### config.mk
export PLATFORM = ihp-sg13g2
export DESIGN_NAME = load_store_unit_flat
export DESIGN_NICKNAME = d
export VERILOG_FILES = /design/src/rtl/load_store_pkg.sv /design/src/rtl/load_store_unit_if.sv /design/src/rtl/load_store_align.sv /design/src/rtl/load_store_unit.sv /design/src/flat_wrapper.sv
export SDC_FILE = /design/constraint.sdc
export NUM_CORES = 1
export LEC_CHECK = 0
export BUFFER_PORTS_ARGS = -buffer_cell sg13g2_buf_1
export CAP_MARGIN = 20
export CORE_MARGIN = 24
export CORE_UTILIZATION = 52
export CTS_CLUSTER_DIAMETER = 80
export DETAILED_ROUTE_END_ITERATION = 12
export GPL_TIMING_DRIVEN = 1
export PLACE_DENSITY = 0.85
export REMOVE_ABC_BUFFERS = 1
export SETUP_SLACK_MARGIN = 0.15
export SYNTH_ARGS = -nofsm -noshare
export SYNTH_HDL_FRONTEND = slang
export SYNTH_SLANG_ARGS = --single-unit
### constraint.sdc
create_clock -name clk -period 1.67 [get_ports clk]
set_input_delay 0.334 -clock clk [delete_from_list [all_inputs] [get_ports clk]]
set_output_delay 0.334 -clock clk [all_outputs]
set_load 0.05 [all_outputs]
### src/rtl/load_store_pkg.sv
// Shared types, funct3 encodings and access-size helpers for the load/store unit.
package load_store_pkg;

  localparam int unsigned LS_DW = 32;

  // Legacy state encodings; the enum below is bound to them.
  localparam logic [1:0] ST_IDLE  = 2'd0;
  localparam logic [1:0] ST_ISSUE = 2'd1;
  localparam logic [1:0] ST_WAIT  = 2'd2;
  localparam logic [1:0] ST_DONE  = 2'd3;

  typedef enum logic [1:0] {
    S_IDLE  = ST_IDLE,
    S_ISSUE = ST_ISSUE,
    S_WAIT  = ST_WAIT,
    S_DONE  = ST_DONE
  } state_e;

  localparam logic [2:0] F3_B  = 3'b000;
  localparam logic [2:0] F3_H  = 3'b001;
  localparam logic [2:0] F3_W  = 3'b010;
  localparam logic [2:0] F3_BU = 3'b100;
  localparam logic [2:0] F3_HU = 3'b101;

  typedef enum logic [1:0] {
    SZ_B = 2'd0,
    SZ_H = 2'd1,
    SZ_W = 2'd2
  } size_e;

  // Undefined encodings fall back to word; for stores bit 2 never changes the size.
  function automatic size_e size_of(input logic [2:0] f3);
    size_e sz;
    case (f3)
      F3_B, F3_BU: sz = SZ_B;
      F3_H, F3_HU: sz = SZ_H;
      F3_W:        sz = SZ_W;
      default:     sz = SZ_W;
    endcase
    return sz;
  endfunction

  // Byte lane of the access, with sub-size alignment bits forced to zero.
  function automatic logic [1:0] lane_of(input size_e sz, input logic [1:0] off);
    logic [1:0] lane;
    case (sz)
      SZ_B:    lane = off;
      SZ_H:    lane = {off[1], 1'b0};
      default: lane = 2'b00;
    endcase
    return lane;
  endfunction

  function automatic logic misaligned(input size_e sz, input logic [1:0] off);
    return ((sz == SZ_H) && off[0]) || ((sz == SZ_W) && (off != 2'b00));
  endfunction

endpackage

### src/rtl/load_store_unit_if.sv
// Request/response and data-memory bus of the load/store unit.
interface load_store_unit_if #(
  parameter int unsigned DATA_WIDTH     = 32,
  parameter int unsigned ADDR_WIDTH     = 32,
  parameter int unsigned MEM_ADDR_WIDTH = 16
) ();
  logic                      req_valid;
  logic                      req_ready;
  logic                      req_we;
  logic [2:0]                req_funct3;
  logic [ADDR_WIDTH-1:0]     req_addr;
  logic [DATA_WIDTH-1:0]     req_wdata;
  logic                      rsp_valid;
  logic [DATA_WIDTH-1:0]     rsp_rdata;
  logic                      rsp_err;
  logic                      busy;
  logic                      mem_en;
  logic                      mem_we;
  logic [3:0]                mem_be;
  logic [MEM_ADDR_WIDTH-1:0] mem_addr;
  logic [DATA_WIDTH-1:0]     mem_wdata;
  logic [DATA_WIDTH-1:0]     mem_rdata;

  // The load/store unit itself.
  modport slave (
    input  req_valid, req_we, req_funct3, req_addr, req_wdata, mem_rdata,
    output req_ready, rsp_valid, rsp_rdata, rsp_err, busy,
           mem_en, mem_we, mem_be, mem_addr, mem_wdata
  );

  // CPU plus data memory around the unit.
  modport master (
    output req_valid, req_we, req_funct3, req_addr, req_wdata, mem_rdata,
    input  req_ready, rsp_valid, rsp_rdata, rsp_err, busy,
           mem_en, mem_we, mem_be, mem_addr, mem_wdata
  );
endinterface

### src/rtl/load_store_align.sv
// Combinational lane logic: byte enables and store shifting, load lane select and extension.
module load_store_align
  import load_store_pkg::*;
(
  input  logic [2:0]       funct3_i,
  input  logic [1:0]       off_i,
  input  logic [LS_DW-1:0] wdata_i,
  input  logic [LS_DW-1:0] rdata_i,
  output logic [3:0]       be_o,
  output logic [LS_DW-1:0] wdata_o,
  output logic [LS_DW-1:0] rdata_o
);

  size_e            size;
  logic [1:0]       lane;
  logic [LS_DW-1:0] rshift;

  // Decode size/lane once, then shape enables, store data and extended load data.
  always_comb begin
    size    = size_of(funct3_i);
    lane    = lane_of(size, off_i);
    wdata_o = wdata_i << {lane, 3'b000};
    rshift  = rdata_i >> {lane, 3'b000};
    be_o    = 4'b1111;
    rdata_o = rshift;
    case (size)
      SZ_B: begin
        be_o    = 4'b0001 << lane;
        rdata_o = funct3_i[2] ? {24'b0, rshift[7:0]} : {{24{rshift[7]}}, rshift[7:0]};
      end
      SZ_H: begin
        be_o    = 4'b0011 << lane;
        rdata_o = funct3_i[2] ? {16'b0, rshift[15:0]} : {{16{rshift[15]}}, rshift[15:0]};
      end
      default: begin
        be_o    = 4'b1111;
        rdata_o = rshift;
      end
    endcase
  end

endmodule

### src/rtl/load_store_unit.sv
// Multi-cycle load/store unit: IDLE -> ISSUE -> (WAIT) -> DONE, one request at a time.
// Optional feature macro: LOAD_STORE_MISALIGN_TRAP_EN (misaligned H/W requests skip
// memory and complete next cycle with rsp_err set).
module load_store_unit
  import load_store_pkg::*;
#(
  parameter int unsigned DATA_WIDTH     = 32,
  parameter int unsigned ADDR_WIDTH     = 32,
  parameter int unsigned MEM_ADDR_WIDTH = 16
) (
  input logic               clk,
  input logic               rst,
  load_store_unit_if.slave  bus
);

  state_e                    state_q, state_d;
  logic [MEM_ADDR_WIDTH+1:0] addr_q, addr_d;
  logic [2:0]                funct3_q, funct3_d;
  logic                      we_q, we_d;
  logic [DATA_WIDTH-1:0]     wdata_q, wdata_d;
  logic [DATA_WIDTH-1:0]     rdata_q, rdata_d;
`ifdef LOAD_STORE_MISALIGN_TRAP_EN
  logic                      err_q, err_d;
`endif

  logic [3:0]            al_be;
  logic [DATA_WIDTH-1:0] al_wdata;
  logic [DATA_WIDTH-1:0] al_rdata;
  logic                  unused_addr_bits;

  assign unused_addr_bits = ^bus.req_addr[ADDR_WIDTH-1:MEM_ADDR_WIDTH+2];

  load_store_align u_align (
    .funct3_i (funct3_q),
    .off_i    (addr_q[1:0]),
    .wdata_i  (wdata_q),
    .rdata_i  (bus.mem_rdata),
    .be_o     (al_be),
    .wdata_o  (al_wdata),
    .rdata_o  (al_rdata)
  );

  // Next-state and request/response register updates.
  always_comb begin
    state_d  = state_q;
    addr_d   = addr_q;
    funct3_d = funct3_q;
    we_d     = we_q;
    wdata_d  = wdata_q;
    rdata_d  = rdata_q;
`ifdef LOAD_STORE_MISALIGN_TRAP_EN
    err_d    = err_q;
`endif
    case (state_q)
      S_IDLE: begin
        if (bus.req_valid) begin
          addr_d   = bus.req_addr[MEM_ADDR_WIDTH+1:0];
          funct3_d = bus.req_funct3;
          we_d     = bus.req_we;
          wdata_d  = bus.req_wdata;
          state_d  = S_ISSUE;
`ifdef LOAD_STORE_MISALIGN_TRAP_EN
          if (misaligned(size_of(bus.req_funct3), bus.req_addr[1:0])) begin
            state_d = S_DONE;
            rdata_d = '0;
            err_d   = 1'b1;
          end
`endif
        end
      end
      S_ISSUE: begin
        if (we_q) begin
          rdata_d = '0;
`ifdef LOAD_STORE_MISALIGN_TRAP_EN
          err_d   = 1'b0;
`endif
          state_d = S_DONE;
        end else begin
          state_d = S_WAIT;
        end
      end
      S_WAIT: begin
        rdata_d = al_rdata;
`ifdef LOAD_STORE_MISALIGN_TRAP_EN
        err_d   = 1'b0;
`endif
        state_d = S_DONE;
      end
      default: state_d = S_IDLE;
    endcase
  end

  // State and datapath registers with synchronous reset.
  always_ff @(posedge clk) begin
    if (rst) begin
      state_q  <= S_IDLE;
      addr_q   <= '0;
      funct3_q <= '0;
      we_q     <= 1'b0;
      wdata_q  <= '0;
      rdata_q  <= '0;
`ifdef LOAD_STORE_MISALIGN_TRAP_EN
      err_q    <= 1'b0;
`endif
    end else begin
      state_q  <= state_d;
      addr_q   <= addr_d;
      funct3_q <= funct3_d;
      we_q     <= we_d;
      wdata_q  <= wdata_d;
      rdata_q  <= rdata_d;
`ifdef LOAD_STORE_MISALIGN_TRAP_EN
      err_q    <= err_d;
`endif
    end
  end

  assign bus.req_ready = (state_q == S_IDLE);
  assign bus.busy      = (state_q != S_IDLE);
  assign bus.rsp_valid = (state_q == S_DONE);
  assign bus.rsp_rdata = rdata_q;
`ifdef LOAD_STORE_MISALIGN_TRAP_EN
  assign bus.rsp_err   = err_q;
`else
  assign bus.rsp_err   = 1'b0;
`endif

  // Memory strobes are only driven during ISSUE; everything reads zero otherwise.
  always_comb begin
    bus.mem_en    = 1'b0;
    bus.mem_we    = 1'b0;
    bus.mem_be    = '0;
    bus.mem_addr  = '0;
    bus.mem_wdata = '0;
    if (state_q == S_ISSUE) begin
      bus.mem_en    = 1'b1;
      bus.mem_we    = we_q;
      bus.mem_be    = al_be;
      bus.mem_addr  = addr_q[MEM_ADDR_WIDTH+1:2];
      bus.mem_wdata = al_wdata;
    end
  end

endmodule

### src/flat_wrapper.sv
// flat-port wrapper written by rule: the top's interface ports become plain ports
module load_store_unit_flat import load_store_pkg::*;
#(
  parameter int unsigned DATA_WIDTH     = 32,
  parameter int unsigned ADDR_WIDTH     = 32,
  parameter int unsigned MEM_ADDR_WIDTH = 16
)
  (clk, rst, bus_req_valid, bus_req_we, bus_req_funct3, bus_req_addr, bus_req_wdata, bus_mem_rdata, bus_req_ready, bus_rsp_valid, bus_rsp_rdata, bus_rsp_err, bus_busy, bus_mem_en, bus_mem_we, bus_mem_be, bus_mem_addr, bus_mem_wdata);
  load_store_unit_if #(.DATA_WIDTH(DATA_WIDTH), .ADDR_WIDTH(ADDR_WIDTH), .MEM_ADDR_WIDTH(MEM_ADDR_WIDTH)) bus_i ();
  input logic clk;
  input logic rst;
  input wire logic [$bits(bus_i.req_valid)-1:0] bus_req_valid;
  input wire logic [$bits(bus_i.req_we)-1:0] bus_req_we;
  input wire logic [$bits(bus_i.req_funct3)-1:0] bus_req_funct3;
  input wire logic [$bits(bus_i.req_addr)-1:0] bus_req_addr;
  input wire logic [$bits(bus_i.req_wdata)-1:0] bus_req_wdata;
  input wire logic [$bits(bus_i.mem_rdata)-1:0] bus_mem_rdata;
  output wire logic [$bits(bus_i.req_ready)-1:0] bus_req_ready;
  output wire logic [$bits(bus_i.rsp_valid)-1:0] bus_rsp_valid;
  output wire logic [$bits(bus_i.rsp_rdata)-1:0] bus_rsp_rdata;
  output wire logic [$bits(bus_i.rsp_err)-1:0] bus_rsp_err;
  output wire logic [$bits(bus_i.busy)-1:0] bus_busy;
  output wire logic [$bits(bus_i.mem_en)-1:0] bus_mem_en;
  output wire logic [$bits(bus_i.mem_we)-1:0] bus_mem_we;
  output wire logic [$bits(bus_i.mem_be)-1:0] bus_mem_be;
  output wire logic [$bits(bus_i.mem_addr)-1:0] bus_mem_addr;
  output wire logic [$bits(bus_i.mem_wdata)-1:0] bus_mem_wdata;
  assign bus_i.req_valid = bus_req_valid;
  assign bus_i.req_we = bus_req_we;
  assign bus_i.req_funct3 = bus_req_funct3;
  assign bus_i.req_addr = bus_req_addr;
  assign bus_i.req_wdata = bus_req_wdata;
  assign bus_i.mem_rdata = bus_mem_rdata;
  assign bus_req_ready = bus_i.req_ready;
  assign bus_rsp_valid = bus_i.rsp_valid;
  assign bus_rsp_rdata = bus_i.rsp_rdata;
  assign bus_rsp_err = bus_i.rsp_err;
  assign bus_busy = bus_i.busy;
  assign bus_mem_en = bus_i.mem_en;
  assign bus_mem_we = bus_i.mem_we;
  assign bus_mem_be = bus_i.mem_be;
  assign bus_mem_addr = bus_i.mem_addr;
  assign bus_mem_wdata = bus_i.mem_wdata;
  load_store_unit #(.DATA_WIDTH(DATA_WIDTH), .ADDR_WIDTH(ADDR_WIDTH), .MEM_ADDR_WIDTH(MEM_ADDR_WIDTH)) u_core (.clk(clk), .rst(rst), .bus(bus_i));
endmodule
After elaboration in Yosys (flattened, before gate mapping)
Index checks and enable logic that the tools add are counted.
{"block": "totals", "regBits": 88, "latch_bits": 0, "ramBits": 0, "rom_bits": 0, "input_bits": 103, "out_inout_bits": 90, "mem_count": 0}
{"block": "op_classes", "add_sub_neg": 0, "multipliers": 0, "div_mod_pow": 0, "order_cmp": 0, "n_eq_ne": 9, "shifts": 4, "n_mux": 16, "bitwise": 0, "reduce_logical": 9}
{"op": "2-to-1 mux 32 bit", "n": 4}
{"op": "one-hot mux 32 bit (2 select lines)", "n": 2}
{"op": "<< shifter 32 x 5 -> 32 bit", "n": 1}
{"op": ">> shifter 32 x 5 -> 32 bit", "n": 1}
{"op": "2-to-1 mux 16 bit", "n": 1}
{"op": "one-hot mux 2 bit (2 select lines)", "n": 2}
{"op": "one-hot mux 4 bit (2 select lines)", "n": 1}
{"op": "equality test 3 bit (second input constant)", "n": 2}
{"op": "one-hot mux 2 bit (3 select lines)", "n": 1}
{"op": "equality test 2 x 1 -> 1 bit (second input constant)", "n": 2}
{"op": "equality test 2 bit (second input constant)", "n": 2}
{"op": "logical NOT 2 bit", "n": 2}
{"op": "2-to-1 mux 4 bit", "n": 1}
{"op": "AND reduction 2 bit", "n": 2}
{"op": "nonzero test 2 bit", "n": 2}
{"op": "OR reduction 2 bit", "n": 2}
{"op": "<< shifter 1 x 2 -> 4 bit (first input constant)", "n": 1}
{"op": "<< shifter 2 x 2 -> 4 bit (first input constant)", "n": 1}
{"op": "equality test 3 x 1 -> 1 bit (second input constant)", "n": 1}
{"op": "logical NOT 3 bit", "n": 1}
{"op": "2-to-1 mux 1 bit", "n": 3}
{"op": "2-to-1 mux 2 bit", "n": 1}
{"op": "!= test 2 x 1 -> 1 bit (second input constant)", "n": 1}
{"op": "!= test 2 bit (second input constant)", "n": 1}

Logic depth before layout (Yosys ltp)
Gate-level depths: netlist (run 1).
{"block": "logic_depth", "depth_word": 9, "ltp_mapped": 8, "depth_no_buf": 5}

By module
A second synthesis (run 1) with hierarchy kept.
{"block": "unflattened", "hier_cells": 688, "hier_area_um2": 10325.6}
{"module": "load_store_unit", "instances": 1, "cells_each": 500, "area_per_inst_um2": 8086.8}
{"module": "load_store_align", "instances": 1, "cells_each": 188, "area_per_inst_um2": 2238.8}

Least setup slack after synthesis (run 1)
OpenSTA, ideal clock, no wires.
{"block": "synth_timing", "path_type": "register to output", "from": "register u_core.funct3_q[0]", "to": "output bus_mem_wdata[24]", "t_arrival_ns": 1.343, "path_slack_ns": -0.007, "path_stages_with_launch": 9, "path_buffers": 3, "cell_sequence": "dfrbpq_1 -> nand2b_2 -> buf_4 -> nand2b_1 -> buf_4 -> buf_8 -> mux2_1 -> nor2_1 -> nor3_1"}
{"block": "synth_between", "elab_chain_cells": 7}
{"item": "start, declared", "line_no": "load_store_unit.sv:18", "source": "logic [2:0] funct3_q, funct3_d;"}
{"item": "start signal, assigned", "line_no": "load_store_unit.sv:108", "source": "funct3_q <= funct3_d;"}
{"item": "equality test 3 x 1 -> 1 bit, or another cell as far along", "line_no": "load_store_pkg.sv:34", "source": "case (f3)"}
{"item": "OR reduction 2 bit", "line_no": "load_store_pkg.sv:34"}
{"item": "one-hot mux 2 bit (2 select lines) (*)", "line_no": "load_store_pkg.sv:34"}
{"item": "equality test 2 x 1 -> 1 bit or logical NOT 2 bit (tied branches)", "line_no": "load_store_pkg.sv:46", "source": "case (sz)"}
{"item": "one-hot mux 2 bit (2 select lines) (*)", "line_no": "load_store_pkg.sv:46"}
{"item": "<< shifter 32 x 5 -> 32 bit (*)", "line_no": "load_store_align.sv:22", "source": "wdata_o = wdata_i << {lane, 3'b000};"}
{"item": "2-to-1 mux 32 bit (*)", "line_no": "load_store_unit.sv:135", "source": "if (state_q == S_ISSUE) begin"}
{"item": "end, declared", "line_no": "flat_wrapper.sv:27", "source": "output wire logic [$bits(bus_i.mem_wdata)-1:0] bus_mem_wdata;"}
Mark *: on every way between the ends. The rest lies on a longest branch, timed or not.

Final worst setup path (run 1)
{"block": "layout_timing", "from": "register u_core.funct3_q[1]", "to": "output bus_mem_wdata[23]"}
Same word-level chain as after synthesis.

==> impl_metrics.yaml, run 1 <==
status:
  run_status: "complete, but fails checks"
  violations: "fanout limit, setup timing"
worst_setup_path:
  critPathTopFamily: "buffers and inverters"
  slowest_delay_ns: 0.20
  timing.reg2reg.worst_path_depth: 11
  setup.worst_path.class: "reg2out"
  crit_buf_inv: 4
  worstPathMaxFanout: 5
  cp_num_cells: 8
  flop_to_flop_setup_slack_ns: 0.09
  worst-endpoint-required_ns: 1.34
  r2r_start: "u_core.funct3_q[1]"
  r2r_end: "u_core.bus.rsp_rdata[26]"
  cp-end-kind: "primary output"
  worst-endpoint-arrival_ns: 1.40
  timing.critical_path.slowest_stage_cell: "sg13g2_dfrbpq_2"
  path_common_cell: "sg13g2_buf_8"
  path_cells: "buf_8 -> nor2b_2 -> buf_2 -> buf_8 -> mux2_1 -> a22oi_1 -> nor2_2 -> buf_8"
  startpoint_type: "register"
run:
  max-cap-violations: 0
yosys:
  synth.ff_latch_count: 88
  avgSynthCellArea_um2: 15.3
  ys_seq_area_share_pct: 47.6
  synth_most_common_cell: "sg13g2_nand2_1"
  synth.area.top_cells: "sg13g2_dfrbpq_1 (48%), sg13g2_nand2_1 (13%), sg13g2_a21oi_1 (7.6%)"
  synthTopCellsByCount: "sg13g2_nand2_1 (158), sg13g2_dfrbpq_1 (88), sg13g2_a21oi_1 (76)"
  synth_top_cell_by_area: "sg13g2_dfrbpq_1"
  yosys.cell_types.count: 27
  syn-cell-area_um2: 9060
  yosys_warnings: 1
  synth_ff_type: "sg13g2_dfrbpq_1"
  synth_top_area_share_pct: 47.6
  post_synthesis_instance_total: 594
placed_design:
  dpl.cell_count: 880
  place_congestion: 0.595
  hpwl_um: 20700
  io_buffer_count: 177
final_layout:
  fillers: 649
  finish.net_count: 1044
  n_antenna_cell: 0
  layout-area-overhead-vs-synth_pct: 48.5
  instances_no_fill: 947
  post_route_cells_drive_above_1_share_pct: 17.7
routing:
  drt-pass1-iter-count: 5
  number_of_drc_violations_after_detailed_routing_iteration_0: 530
  wire_per_inst_um: 29.2
  drc_violations: 0
  detail_route.vias_per_cell: 5.92
  wl_um: 27700
  route.vias.total: 5605
  ant_nets: 0
global_routing:
  grt_pass1_wl_um: 40300
  grt_start_max_net_pins: 17
  first_global_vias: 5389
  grt_usage_pct: 10.9
  gr-total-overflow: 0
  number_of_antenna_violations_at_the_first_check_in_global_routing: 0
die:
  die_h_um: 180
  start_util_pct: 53.4
  well_tap_count: 0
  std_cell_rows: 34
  die_w_um: 180
  dieArea_um2: 32400
  core-area_um2: 17000
  io_pins: 193
clocking:
  clock_tree.root_cell: "sg13g2_buf_4"
  worst_setup_hold_path_clk_slew_ns: 0.04
  ctsLongestPathBuffers: 2
  clock-sinks: 88
  cts_hold_buf: 0
  clock_latency_ns: 0.34
  tritoncts: "built"
  max_h_tree_level: 4
  cts_inserted_buffers: 17
sta:
  fin_worst_skew_ns: 0.00573
  setup_repair_after_global_routing_missed_its_margin: "true"
  maximum_achievable_frequency_mhz: 576
  finalWorstSetupSlack_ns: -0.0662
  finalCritPeriodShare_pct: 104
  worst_pin_slew_ns: 0.274
  final.hold.worst_slack_ns: 0.163
  finalMaxSlewViolations: 0
  max-slew-margin-rel_pct: 89.1
  final-setup-viol-count: 16
  min_period_ns: 1.74
  hold_viol_final: 0
  number_of_max_fanout_violations_in_the_final_report: 1
pwr:
  overall_power_after_layout_mw: 5.57
  leakage_nw: 350
  power.ir.vdd_worst_mv: 4.36
  powerDensity_nw_per_um2: 414
min_path:
  min-delay-path-class: "in2reg"
  min_to: "u_core.addr_q[12]"
  min_path_cells: 3
  hold_start: "bus_req_addr[12]"
==> repair_timing <==
action                     in CTS  in global routing
gates resized for setup       116                 45
setup endpoints to repair      70                 76
pin swaps                      25                 30
setup buffers                  25                 17
==> registers in the layout, indices dropped and copies added, names as in the netlist <==
| name | flops |
|---|---|
| u_core.state_q | 2 |
| u_core.addr_q | 18 |
| u_core.wdata_q | 32 |
| u_core.bus.rsp_rdata | 32 |
| u_core.funct3_q | 3 |
| u_core.we_q | 1 |
==> cells by family (layout without fill, tap and decap cells) <==
kind of cell / after synthesis / count (layout) / synth area share [%]
AOI/OAI and AO/OA: 141 / 141 / 16.6
buffers and inverters: 71 / 337 / 6.75
DFF: 88 / 88 / 47.6
muxes: 33 / 33 / 6.63
other: 2 / 89 / 0.160
and+or+nand+nor: 259 / 259 / 22.3
==> per-layer routing <==
metal / GRT usage (%) / wire length (um) / part of all wire (%) / up-vias
Metal5: 0 / 15 / 0.054 / -
Metal4: 0.556 / 1790 / 6.5 / 2
Metal3: 16.7 / 12100 / 44 / 302
Metal1: - / - / - / 2721
Metal2: 27.5 / 13800 / 50 / 2580
==> final cells by class <==
type	instances	area, um2	share of cell area (%)
Sequential cell	88	4320	32.1
Multi-Input combinational cell	433	4280	31.8
Tie cell	89	646	4.80
Timing Repair Buffer	298	3690	27.4
Clock inverter	8	43.5	0.324
Inverter	14	90.7	0.674
Clock buffer	17	392	2.91
==> stage by stage <==
step | setup WS, ns | TNS [ns] | area, um2 | util [%]
after floorplan | -0.799 | -35.38 | 9160 | -
after global placement | 0.0489 | 0 | 11700 | 68.8
after detailed placement | 0.0309 | 0 | 11700 | 68.8
after CTS | -0.0357 | -0.282 | 13000 | 76.4
after global routing | -0.160 | -2.79 | 13500 | 79.3
final | -0.0662 | -0.558 | 13500 | 79.3
==> power breakdown <==
| part | internal, mW | switching, mW |
|---|---|---|
| combinational | 0.461 | 0.668 |
| clock | 0.737 | 0.590 |
| sequential | 3.05 | 0.0659 |
==> worst max-delay path by stage <==
stage	to	start
2_1_floorplan	bus_mem_wdata[24]	u_core.funct3_q[1]
3_3_place_gp	bus_mem_wdata[27]	u_core.funct3_q[0]
3_5_place_dp	bus_mem_wdata[24]	u_core.addr_q[0]
4_1_cts	bus_mem_wdata[27]	u_core.funct3_q[0]
5_1_grt	bus_mem_wdata[27]	u_core.funct3_q[0]
6_report	bus_mem_wdata[23]	u_core.funct3_q[1]
==> tightest hold or removal path: cells and delay by family <==
kind	cells	cell delay [ns]
AO/OA/AOI/OAI	1	0.05
buffers and inverters	1	0.05
AND/OR/NAND/NOR	1	0.03
==> layout by cell type (no fill, tap or decap), drive strengths merged <==
cell type / netlist / layout
mux2: 33 / 33
nand4: 7 / 7
tielo: 1 / 1
inv: 14 / 22
nor2: 38 / 38
nand2: 158 / 158
buf: 57 / 315
o21ai: 9 / 9
nor2b: 2 / 2
and2: 35 / 35
nor3: 12 / 12
dfrbpq: 88 / 88
a22oi: 23 / 23
a21oi: 77 / 77
nand3: 1 / 1
tiehi: 1 / 88
nand2b: 6 / 6
a221oi: 32 / 32
Note: power is estimated with default switching activity, not from simulation.
==> inputs of run 2 (changes only) <==
--- a/config.mk
+++ b/config.mk
@@ -14,7 +14,6 @@
 export GPL_TIMING_DRIVEN = 1
 export PLACE_DENSITY = 0.85
 export REMOVE_ABC_BUFFERS = 1
-export SETUP_SLACK_MARGIN = 0.15
 export SYNTH_ARGS = -nofsm -noshare
 export SYNTH_HDL_FRONTEND = slang
 export SYNTH_SLANG_ARGS = --single-unit
==> impl_metrics.yaml, run 2 (synthesized netlist as in run 1, its figures left out) <==
sta:
  worst_pin_slew_ns: 0.264
  setup_repair_after_global_routing_missed_its_margin: "true"
  final.hold.worst_slack_ns: 0.157
  fin_worst_skew_ns: 0.0107
  finalMaxSlewViolations: 0
  finalWorstSetupSlack_ns: -0.0471
  max-slew-margin-rel_pct: 89.5
  maximum_achievable_frequency_mhz: 582
  min_period_ns: 1.72
  hold_viol_final: 0
  number_of_max_fanout_violations_in_the_final_report: 1
  final-setup-viol-count: 17
  finalCritPeriodShare_pct: 103
final_layout:
  postLayoutCellArea_um2: 12800
  n_antenna_cell: 0
  layout-area-overhead-vs-synth_pct: 40.7
  post_route_cells_drive_above_1_share_pct: 16.3
  most_frequent_cells_in_the_layout: "sg13g2_buf_1 (188), sg13g2_nand2_1 (157), sg13g2_tiehi (88), sg13g2_dfrbpq_1 (85), sg13g2_a21oi_1 (76)"
  finish.net_count: 1023
  final_common_cell: "sg13g2_buf_1"
pwr:
  powerDensity_nw_per_um2: 427
  leakage_nw: 363
  overall_power_after_layout_mw: 5.45
  power.share.clock_pct: 24.0
  p_switching_mw: 1.27
  intPower_mw: 4.17
  sequentialPowerShare_pct: 57.2
  comb_power_share_pct: 18.8
  power.ir.vdd_worst_mv: 7.99
  netSwitchingFraction_pct: 23.4
min_path:
  hold_start: "bus_req_addr[6]"
  min_path_cells: 3
  min_to: "u_core.addr_q[6]"
  min-delay-path-class: "in2reg"
worst_setup_path:
  r2r_start: "u_core.funct3_q[1]"
  setup.worst_path.class: "reg2out"
  slowest_delay_ns: 0.18
  crit_buf_inv: 3
  r2r_end: "u_core.bus.rsp_rdata[21]"
  worst-endpoint-required_ns: 1.34
  cp-end-kind: "primary output"
  timing.critical_path.slowest_stage_cell: "sg13g2_dfrbpq_1"
  worstPathMaxFanout: 6
  worst-endpoint-arrival_ns: 1.38
  critPathTopFamily: "simple AND/OR/NAND/NOR gates"
  timing.reg2reg.worst_path_depth: 11
  startpoint_type: "register"
  path_cells: "nand2b_2 -> nand2b_2 -> buf_8 -> buf_2 -> mux2_1 -> nor2_1 -> nor3_2 -> buf_8"
  flop_to_flop_setup_slack_ns: 0.05
routing:
  wire_per_inst_um: 28.3
  wl_um: 26200
  routed-wl-metal4_um: 1440
  route.vias.total: 5403
  highest_metal_used: "Metal5"
  route.layer.metal2.wl_um: 13100
  ant_nets: 0
  drc_violations: 0
  wl_metal3_um: 11700
  drt-pass1-iter-count: 5
  number_of_drc_violations_after_detailed_routing_iteration_0: 370
  detail_route.vias_per_cell: 5.83
placed_design:
  hpwl_um: 20700
  detailed_place.area_um2: 11700
  dpl_worst_slack_ns: 0.0309
  io_buffer_count: 177
  place_congestion: 0.595
global_routing:
  gr-total-overflow: 0
  number_of_antenna_violations_at_the_first_check_in_global_routing: 0
  first_global_vias: 5313
  grt_start_max_net_pins: 17
  grt_pass1_wl_um: 39000
  grt_usage_pct: 10.5
die:
  start_util_pct: 53.4
  die_h_um: 180
  dieArea_um2: 32400
  io_pins: 193
  std_cell_rows: 34
  core-area_um2: 17000
  die_w_um: 180
  well_tap_count: 0
clocking:
  clock_latency_ns: 0.34
  tritoncts: "built"
  ctsLongestPathBuffers: 2
  cts_inserted_buffers: 17
  max_h_tree_level: 4
  clock-sinks: 88
  clock_tree.root_cell: "sg13g2_buf_4"
  worst_setup_hold_path_clk_slew_ns: 0.04
  cts_hold_buf: 0
status:
  violations: "fanout limit, setup timing"
  run_status: "complete, but fails checks"
run:
  max-cap-violations: 0
run 2: cell count changes in the layout (fill, tap and decap cells not counted), sizes merged:
cell and delta:
buf -21
run 2: layout make-up:
type	instances	area, um2
Fill cell	742	4210
Multi-Input combinational cell	433	4270
Sequential cell	88	4320
Timing Repair Buffer	277	3010
Clock buffer	17	392
Clock inverter	8	43.5
Tie cell	89	646
Inverter	14	79.8
run 2: per-stage QoR:
stage          cells  utilization, %  TNS, ns
3_3_place_gp     880            68.8        0
3_5_place_dp     880            68.8        0
6_report         926            75.2   -0.323
5_1_grt          926            75.2    -3.65
2_1_floorplan    624               -   -35.38
4_1_cts          917            73.5   -0.257
run 2: metal layers:
| layer | up-vias | GRT usage [%] |
|---|---|---|
| Metal1 | 2671 | - |
| Metal2 | 2474 | 26.3 |
| Metal3 | 251 | 16.4 |
| Metal4 | 7 | 0.325 |
| Metal5 | - | 0 |
run 2: power groups by stage:
stage,logic [mW],clock network [mW],registers (mW)
floorplan,0.434,0,3.23
global route,1.10,1.42,3.12
CTS,0.960,1.33,3.11
finish,1.03,1.31,3.11
global placement,0.876,0,3.13
detailed placement,0.905,0,3.14
run 2: worst register-to-register path, delay by kind of cell (launching register included):
kind	cells	stage delay, ns
simple gates	1	0.11
mux	2	0.32
buf+inv	6	0.58
flops	1	0.20
compound gates	2	0.27
run 2: worst max-delay path by stage:
stage / start / endpoint / slack [ns] / depth (start not counted)
floorplan: u_core.funct3_q[1] / bus_mem_wdata[24] / -0.80 / 5
global placement: u_core.funct3_q[0] / bus_mem_wdata[27] / 0.05 / 7
detailed placement: u_core.addr_q[0] / bus_mem_wdata[24] / 0.03 / 7
CTS: u_core.funct3_q[0] / bus_mem_wdata[27] / -0.05 / 8
global route: u_core.funct3_q[1] / bus_mem_wdata[23] / -0.15 / 8
finish: u_core.funct3_q[0] / bus_mem_wdata[27] / -0.05 / 8
run 2: repair_timing:
action / CTS / global route
setup endpoints to repair: 43 / 51
pin swaps: 12 / 12
resized for setup: 48 / 48
setup buffers: 12 / 12
